$ cat src/rtl/alu_uart_sequencer_pkg.sv
// Shared definitions for the ALU/UART frame sequencer.
//   - N_BITS_DEFAULT : default operand/byte width
//   - state_e        : FSM state encoding (also driven onto o_state)
//   - OP_*           : opcode values, compared zero-extended against the opcode byte
package alu_uart_sequencer_pkg;

  localparam int unsigned N_BITS_DEFAULT = 8;

  typedef enum logic [2:0] {
    ST_WAIT_A  = 3'd0,
    ST_WAIT_B  = 3'd1,
    ST_WAIT_OP = 3'd2,
    ST_EXEC    = 3'd3,
    ST_SEND    = 3'd4,
    ST_WAIT_TX = 3'd5
  } state_e;

  localparam logic [7:0] OP_ADD = 8'h20;
  localparam logic [7:0] OP_SUB = 8'h22;
  localparam logic [7:0] OP_AND = 8'h24;
  localparam logic [7:0] OP_OR  = 8'h25;
  localparam logic [7:0] OP_XOR = 8'h26;
  localparam logic [7:0] OP_NOR = 8'h27;
  localparam logic [7:0] OP_SRL = 8'h02;
  localparam logic [7:0] OP_SRA = 8'h03;

endpackage

$ cat src/rtl/alu_uart_sequencer_alu.sv
// Combinational ALU used by the frame sequencer.
// Ports:
//   i_a, i_b   operands (i_b is the shift amount for SRL/SRA)
//   i_op       opcode byte
//   o_result   N_LEDS-wide result; 0 for an unknown opcode
//   o_op_err   1 when i_op is not a known opcode
module alu_uart_sequencer_alu
  import alu_uart_sequencer_pkg::*;
#(
  parameter int unsigned N_BITS = N_BITS_DEFAULT,
  parameter int unsigned N_LEDS = N_BITS
) (
  input  logic [N_BITS-1:0] i_a,
  input  logic [N_BITS-1:0] i_b,
  input  logic [N_BITS-1:0] i_op,
  output logic [N_LEDS-1:0] o_result,
  output logic              o_op_err
);

  // Opcode constants are 8 bits; compare at the wider of the two widths so the
  // opcode byte is zero-extended rather than truncated.
  localparam int unsigned OPW = (N_BITS > 8) ? N_BITS : 8;

  logic [OPW-1:0]    op_ext;
  logic [N_BITS-1:0] res;

  assign op_ext = OPW'(i_op);

  always_comb begin
    res      = '0;
    o_op_err = 1'b0;
    case (op_ext)
      OPW'(OP_ADD): res = i_a + i_b;
      OPW'(OP_SUB): res = i_a - i_b;
      OPW'(OP_AND): res = i_a & i_b;
      OPW'(OP_OR):  res = i_a | i_b;
      OPW'(OP_XOR): res = i_a ^ i_b;
      OPW'(OP_NOR): res = ~(i_a | i_b);
      OPW'(OP_SRL): res = i_a >> i_b;
      OPW'(OP_SRA): res = N_BITS'($signed(i_a) >>> i_b);
      default: begin
        res      = '0;
        o_op_err = 1'b1;
      end
    endcase
  end

  assign o_result = N_LEDS'(res);

endmodule

$ cat src/rtl/alu_uart_sequencer.sv
// Frame sequencer between uart_rx/uart_tx and the ALU.
// Collects operand A, operand B and opcode bytes, executes once, registers the
// result and hands it to the transmitter.
// Ports:
//   i_clk, i_reset            clock, synchronous active-high reset
//   i_rx_data, i_rx_valid     received byte stream (no backpressure)
//   o_tx_data, o_tx_start     result byte and one-cycle transmit request
//   i_tx_busy, i_tx_done      transmitter status
//   o_op_err                  last executed opcode was unknown
//   o_overrun                 sticky: byte arrived while not collecting
//   o_state                   FSM state encoding
//
// state      | meaning
// WAIT_A     | idle, waiting for operand A
// WAIT_B     | waiting for operand B (timeout armed)
// WAIT_OP    | waiting for opcode (timeout armed)
// EXEC       | one cycle: register ALU result and error flag
// SEND       | request transmit once transmitter is idle
// WAIT_TX    | waiting for transmitter completion
module alu_uart_sequencer
  import alu_uart_sequencer_pkg::*;
#(
  parameter int unsigned N_BITS         = N_BITS_DEFAULT,
  parameter int unsigned TIMEOUT_CYCLES = 1000
) (
  input  logic              i_clk,
  input  logic              i_reset,
  input  logic [N_BITS-1:0] i_rx_data,
  input  logic              i_rx_valid,
  output logic [N_BITS-1:0] o_tx_data,
  output logic              o_tx_start,
  input  logic              i_tx_busy,
  input  logic              i_tx_done,
  output logic              o_op_err,
  output logic              o_overrun,
  output logic [2:0]        o_state
);

  localparam int unsigned CNT_W = (TIMEOUT_CYCLES > 1) ? $clog2(TIMEOUT_CYCLES) : 1;
  localparam logic [CNT_W-1:0] CNT_LAST = CNT_W'(TIMEOUT_CYCLES - 1);

  state_e            state_q, state_d;
  logic [N_BITS-1:0] a_q, a_d;
  logic [N_BITS-1:0] b_q, b_d;
  logic [N_BITS-1:0] op_q, op_d;
  logic [N_BITS-1:0] tx_data_q, tx_data_d;
  logic              tx_start_q, tx_start_d;
  logic              op_err_q, op_err_d;
  logic              overrun_q, overrun_d;
  logic [CNT_W-1:0]  cnt_q, cnt_d;

  logic [N_BITS-1:0] alu_result;
  logic              alu_op_err;
  logic              timeout_hit;

  alu_uart_sequencer_alu #(
    .N_BITS (N_BITS),
    .N_LEDS (N_BITS)
  ) u_alu (
    .i_a      (a_q),
    .i_b      (b_q),
    .i_op     (op_q),
    .o_result (alu_result),
    .o_op_err (alu_op_err)
  );

  assign timeout_hit = (TIMEOUT_CYCLES != 0) && (cnt_q == CNT_LAST);

  always_comb begin
    state_d    = state_q;
    a_d        = a_q;
    b_d        = b_q;
    op_d       = op_q;
    tx_data_d  = tx_data_q;
    tx_start_d = 1'b0;
    op_err_d   = op_err_q;
    overrun_d  = overrun_q;
    cnt_d      = cnt_q;

    // Bytes arriving outside the collection states are dropped but flagged.
    if (i_rx_valid && (state_q inside {ST_EXEC, ST_SEND, ST_WAIT_TX})) begin
      overrun_d = 1'b1;
    end

    case (state_q)
      ST_WAIT_A: begin
        cnt_d = '0;
        if (i_rx_valid) begin
          a_d     = i_rx_data;
          state_d = ST_WAIT_B;
        end
      end
      ST_WAIT_B: begin
        if (i_rx_valid) begin
          b_d     = i_rx_data;
          cnt_d   = '0;
          state_d = ST_WAIT_OP;
        end else if (timeout_hit) begin
          cnt_d   = '0;
          state_d = ST_WAIT_A;
        end else begin
          cnt_d = cnt_q + CNT_W'(1);
        end
      end
      ST_WAIT_OP: begin
        if (i_rx_valid) begin
          op_d    = i_rx_data;
          cnt_d   = '0;
          state_d = ST_EXEC;
        end else if (timeout_hit) begin
          cnt_d   = '0;
          state_d = ST_WAIT_A;
        end else begin
          cnt_d = cnt_q + CNT_W'(1);
        end
      end
      ST_EXEC: begin
        tx_data_d = alu_result;
        op_err_d  = alu_op_err;
        state_d   = ST_SEND;
      end
      ST_SEND: begin
        if (!i_tx_busy) begin
          tx_start_d = 1'b1;
          state_d    = ST_WAIT_TX;
        end
      end
      ST_WAIT_TX: begin
        if (i_tx_done) begin
          state_d = ST_WAIT_A;
        end
      end
      default: state_d = ST_WAIT_A;
    endcase
  end

  always_ff @(posedge i_clk) begin
    if (i_reset) begin
      state_q    <= ST_WAIT_A;
      a_q        <= '0;
      b_q        <= '0;
      op_q       <= '0;
      tx_data_q  <= '0;
      tx_start_q <= 1'b0;
      op_err_q   <= 1'b0;
      overrun_q  <= 1'b0;
      cnt_q      <= '0;
    end else begin
      state_q    <= state_d;
      a_q        <= a_d;
      b_q        <= b_d;
      op_q       <= op_d;
      tx_data_q  <= tx_data_d;
      tx_start_q <= tx_start_d;
      op_err_q   <= op_err_d;
      overrun_q  <= overrun_d;
      cnt_q      <= cnt_d;
    end
  end

  assign o_tx_data  = tx_data_q;
  assign o_tx_start = tx_start_q;
  assign o_op_err   = op_err_q;
  assign o_overrun  = overrun_q;
  assign o_state    = state_q;

endmodule
$ cat config.mk
export PLATFORM = ihp-sg13g2
export DESIGN_NAME = alu_uart_sequencer
export DESIGN_NICKNAME = d
export VERILOG_FILES = /design/src/rtl/alu_uart_sequencer_pkg.sv /design/src/rtl/alu_uart_sequencer_alu.sv /design/src/rtl/alu_uart_sequencer.sv
export SDC_FILE = /design/constraint.sdc
export NUM_CORES = 1
export LEC_CHECK = 0
export ABC_AREA = 1
export BUFFER_PORTS_ARGS = -buffer_cell sg13g2_buf_2
export CORE_MARGIN = 18
export CORE_UTILIZATION = 60
export DETAILED_ROUTE_END_ITERATION = 8
export PLACE_DENSITY = 0.77
export SYNTH_ARGS = -nofsm -noshare
export SYNTH_HDL_FRONTEND = slang
export SYNTH_SLANG_ARGS = --single-unit
$ cat constraint.sdc
create_clock -name i_clk -period 4.9 [get_ports i_clk]
set_clock_uncertainty 0.15 [all_clocks]
set_input_delay 0.98 -clock i_clk [delete_from_list [all_inputs] [get_ports i_clk]]
set_output_delay 0.98 -clock i_clk [all_outputs]
set_load 0.02 [all_outputs]
# Yosys cells after proc, flatten, opt, wreduce, memory -nomap -nowiden
# Index checks and enable logic that the tools add are counted.
[classes]
addsub = 3
n_mul = 0
n_div = 0
n_lt_le_gt_ge = 0
n_eq_ne = 17
shifts = 2
muxes = 13
bitwise_logic = 5
reduce_logical = 11
[ops]
columns = ["cell", "count"]
rows = [
  ["$pmux W8 S8", 1],
  ["$eq A8 B6 Y1 const B", 6],
  ["$mux W10", 2],
  ["$pmux W10 S2", 1],
  ["$mux W3", 6],
  ["$pmux W3 S6", 1],
  ["$eq A8 B2 Y1 const B", 2],
  ["$add A10 B1 Y10 const B", 1],
  ["$eq A10 B10 Y1 const B", 1],
  ["$add A8 B8 Y8", 1],
  ["$and A8 B8 Y8", 1],
  ["$not A8 Y8", 1],
  ["$or A8 B8 Y8", 1],
  ["$reduce_or A8 Y1", 1],
  ["$shr A8 B8 Y8", 1],
  ["$sshr A8 B8 Y8", 1],
  ["$sub A8 B8 Y8", 1],
  ["$xor A8 B8 Y8", 1],
  ["$eq A3 B2 Y1 const B", 2],
  ["$eq A3 B3 Y1 const B", 2],
  ["$ne A2 B2 Y1 const B", 3],
  ["$reduce_and A2 Y1", 3],
  ["$reduce_or A2 Y1", 2],
  ["$eq A3 B1 Y1 const B", 1],
  ["other kinds (7)", 8],
]
[totals]
ff_bits = 48
latch_bits = 0
ram_bits = 0
rom_bits = 0
in_bits = 13
output_inout_bits = 14
elab_cells = 60
memories = 0

# Depth between registers and ports, before layout
[depth]
word_depth = 4
depth_mapped = 21
ltp_nobuf = 20

# Hierarchy
# From an unflattened synthesis, not the netlist that was laid out.
[hier_totals]
hier_cells = 508
hier_area_um2 = 6295.7
[modules_own_cells]
columns = ["module", "instances", "cells_each", "area_each_um2", "seq_area_each_um2"]
rows = [
  ["alu_uart_sequencer", 1, 249, 4078.8, 2351.5],
  ["alu_uart_sequencer_alu", 1, 259, 2217.0, 0.0],
]

# Worst setup path before layout
# No wires, ideal clock.
[synth_path]
kind = "input -> register"
startpoint = "in i_rx_valid"
endpoint = "reg a_q[5]"
setup_time_ns = 0.126
t_arrival_ns = 1.570
required_time_ns = 4.624
slack_ns = 3.053
cell_stages = 6
path_buffers = 3
path_cell_list = "buf_1 nand3_1 buf_1 buf_1 o21ai_1 a21oi_1"
[synth_via]
elab_chain_cells = 1
[synth_rtl]
columns = ["element", "line_no", "rtl"]
rows = [
  ["start: declaration", "alu_uart_sequencer.sv:29", "input logic i_rx_valid,"],
  ["$reduce_and A2 Y1 (no source line)", "n/a", ""],
  ["end signal: assignment", "alu_uart_sequencer.sv:140", "a_q <= '0;"],
  ["end signal: assignment", "alu_uart_sequencer.sv:150", "a_q <= a_d;"],
  ["end: declaration", "alu_uart_sequencer.sv:43", "logic [N_BITS-1:0] a_q, a_d;"],
]
# No other way between the ends.
# A chain may end at the register's enable or synchronous reset.

# Worst setup path after layout
[layout_path]
startpoint = "reg op_q[0]"
endpoint = "reg tx_data_q[7], in the netlist o_tx_data[7]"
[layout_via]
elab_chain_cells = 2
elab_cells_between_ends = 9
[layout_rtl]
columns = ["element", "line_no", "rtl"]
rows = [
  ["start: declaration", "alu_uart_sequencer.sv:45", "logic [N_BITS-1:0] op_q, op_d;"],
  ["start signal: assignment", "alu_uart_sequencer.sv:152", "op_q <= op_d;"],
  ["$eq A8 B2 Y1 / $eq A8 B6 Y1 (equally long branches)", "alu_uart_sequencer_alu.sv:32", "case (op_ext)"],
  ["$pmux W8 S8 *", "alu_uart_sequencer_alu.sv:32", ""],
  ["end signal: assignment", "alu_uart_sequencer.sv:153", "tx_data_q <= tx_data_d;"],
  ["end: declaration", "alu_uart_sequencer.sv:46", "logic [N_BITS-1:0] tx_data_q, tx_data_d;"],
]
# Every way passes the cells marked *; elsewhere a longest branch is shown, timed or not.

==> impl_metrics.tcl <==
set metrics [dict create \
    layout-drive-gt1-share 0.0940 \
    max_freq_mhz 470 \
    r2r-start "op_q[0]" \
    ys_seq_elements 48 \
    rrSetupSlack_ns 2.77 \
    dr_total_vias 3369 \
    worstMarginPinSlew_ns 0.544 \
    grt_max_degree 9 \
    fp.dieArea_um2 18500 \
    setup_viol 0 \
    ir_drop_uv 1890 \
    wl_per_cell_um 21.3 \
    synth_cells 475 \
    ys.warnings.count 1 \
    tns_ns 0 \
    insertedDiodeCount 0 \
    syn2layout_area_growth_pct 11.1 \
    rsz0062_at_grt "no" \
    initial_core_util 0.613 \
    fp.dieH_um 136 \
    cts_buffers 9 \
    slew-limit-headroom 0.783 \
    dieWidth_um 136 \
    syn_area_um2 5980 \
    fin_crit_sh 0.434 \
    drv_slew 0 \
    drv_fanout 0 \
    cts_resized 0 \
    drc 0 \
    status "complete, no violations" \
    htreeDepth 3 \
    cts_setup_buffers 0 \
    maxCapViolCount 0 \
    wl_metal3_um 4860 \
    core-area_um2 9770 \
    min_period_ns 2.13 \
    antenna_found_initial 0 \
    viasPerCell 6.09 \
    grtUsageTotal 0.0930 \
    place_hpwl_um 9570 \
    grt_pass1_wl_um 19300 \
    reg2reg_depth 17 \
    synthDistinctLibCells 30 \
    holdBufCountCts 0 \
    nFillCells 537 \
    ant_nets 0 \
    clk_path_buf_depth 2 \
    cp-end-kind "register" \
    path_clk_slew_ns 0.05 \
    grt_pass1_vias 3234 \
    routed_wl_um 11800 \
    worst_ep_arrival_time_ns 2.09 \
    routed-wl-metal4_um 841 \
    worst_ep_required_time_ns 4.87 \
    drt-metal2-wl_um 5990 \
    hold_ws_ns 0.146 \
    finalHoldViolations 0 \
    critPathMaxFanout 7 \
    syn_avg_cell_area_um2 12.6 \
    root_buffer "buf_4" \
    place_congestion 0.460 \
    cts.sinks 48 \
    fin_nets 568 \
    dr.pass1.iters 5 \
    p_leak_nw 215 \
    p_total_mw 1.12 \
    tap_cells 0 \
    synth-seq-area-share 0.393 \
    ios 27 \
    path_class "register to register" \
    cts_tree "done" \
    grt-ovfl-total 0 \
    power-per-cell-area_nw_per_um2 168 \
    row_count 26 \
    setup.worst_path.start "op_q[0]" \
    start_kind "register" \
    cp-endpoint "o_tx_data[7]" \
    drtIter0Drc 313 \
    hold_class "register to register" \
    rr_endpoint "o_tx_data[7]" \
    portBuffers 26 \
    clock_latency_ns 0.23 \
]
[worst max-delay path, cell delays in order, from the launching register on]
cell and delay (ns):
dfrbpq_1 0.22, nor3_2 0.13, nand3_1 0.37, nand2_1 0.09, nand2_1 0.08, a21oi_1 0.12, a21oi_2 0.08, o21ai_1 0.15
nand2_1 0.09, nand2_2 0.06, nand2_2 0.05, nand2_2 0.05, nand2_2 0.05, nand2_2 0.05, nand2_2 0.06, nand3_1 0.05
nand3_1 0.10, a21oi_1 0.08
[worst min-delay path by stage]
stage / cells after the start / from / end
floorplan: 2 / op_q[7] / op_q[7]
global placement: 2 / op_q[7] / op_q[7]
detailed placement: 2 / op_q[6] / op_q[6]
CTS: 2 / op_q[6] / op_q[6]
global route: 2 / op_q[6] / op_q[6]
finish: 2 / op_q[6] / op_q[6]
[power breakdown]
group          internal, mW  switching (mW)  total (mW)
Clock                0.0676          0.0835       0.151
Combinational         0.123           0.233       0.356
Sequential            0.582          0.0298       0.612
Total                 0.773           0.346        1.12
[synthesized netlist by cell type (all sizes together)]
| master | count | area [µm²] |
|---|---|---|
| or2 | 2 | 18.1 |
| nand3b | 4 | 50.8 |
| xor2 | 2 | 29.0 |
| o21ai | 68 | 617 |
| a21o | 5 | 63.5 |
| a221oi | 3 | 43.5 |
| nand2 | 59 | 468 |
| nor2b | 3 | 27.2 |
| xnor2 | 10 | 145 |
| a22oi | 8 | 86.8 |
| and2 | 1 | 9.07 |
| nand3 | 22 | 200 |
| nor4 | 5 | 54.4 |
| inv | 65 | 359 |
| buf | 22 | 176 |
| nand2b | 7 | 63.5 |
| tiehi | 1 | 7.26 |
| a21oi | 59 | 541 |
| nor2 | 48 | 352 |
| and3 | 1 | 12.7 |
| nand4 | 6 | 65.3 |
| nor3 | 26 | 243 |
| dfrbpq | 48 | 2350 |
[placed cells by master, fill, tap and decap left out]
master / instances
a21o_1: 5
a21oi_1: 58
a21oi_2: 1
a221oi_1: 3
a22oi_1: 8
and2_1: 1
and3_1: 1
buf_1: 18
buf_2: 26
buf_4: 9
dfrbpq_1: 48
inv_1: 62
inv_2: 3
nand2_1: 48
nand2_2: 11
nand2b_1: 7
nand3_1: 22
nand3b_1: 4
nand4_1: 6
nor2_1: 47
nor2_2: 1
nor2b_1: 3
nor3_1: 25
nor3_2: 1
nor4_1: 5
o21ai_1: 68
or2_1: 2
tiehi: 48
xnor2_1: 10
xor2_1: 2
[metrics by stage]
stage | area (µm²) | instances | utilization | setup slack [ns]
finish | 6650 | 553 | 0.681 | 2.77
global route | 6650 | 553 | 0.681 | 2.58
CTS | 6650 | 553 | 0.681 | 2.78
detailed placement | 6520 | 544 | 0.667 | 2.77
global placement | 6520 | 544 | 0.667 | 2.85
floorplan | 6330 | 522 | - | 3.05
[final cells by class]
| type | instances | area (µm²) | share of cell area |
|---|---|---|---|
| tie cells | 48 | 348 | 0.0524 |
| repair buffers | 44 | 367 | 0.0551 |
| clock buffers | 9 | 131 | 0.0197 |
| flip-flops and latches | 48 | 2350 | 0.354 |
| multi-input cells | 339 | 3090 | 0.465 |
| inverters | 65 | 359 | 0.0541 |
[registers in the layout (all words and copies together) (netlist names)]
name	cells
b_q	8
o_op_err	1
op_q	8
cnt_q	10
o_state	3
a_q	8
o_tx_data	8
o_overrun	1
o_tx_start	1
[logic make-up (layout without fill, tap and decap cells)]
| family | after synthesis | after routing | share of synthesized area |
|---|---|---|---|
| buffers and inverters | 87 | 118 | 0.0895 |
| xor gates and xnor gates | 12 | 12 | 0.0291 |
| other | 1 | 48 | 0.00121 |
| AOI/OAI and AO/OA | 143 | 143 | 0.226 |
| and+or+nand+nor | 184 | 184 | 0.261 |
| DFF | 48 | 48 | 0.393 |
[per-layer routing]
| layer | part of all wire | global-route usage | up-vias |
|---|---|---|---|
| Metal1 | - | - | 1741 |
| Metal2 | 0.51 | 0.241 | 1462 |
| Metal3 | 0.41 | 0.138 | 156 |
| Metal4 | 0.071 | 0.00594 | 10 |
| Metal5 | 0.0080 | 0 | - |
Power figures use the tool's default switching activity.
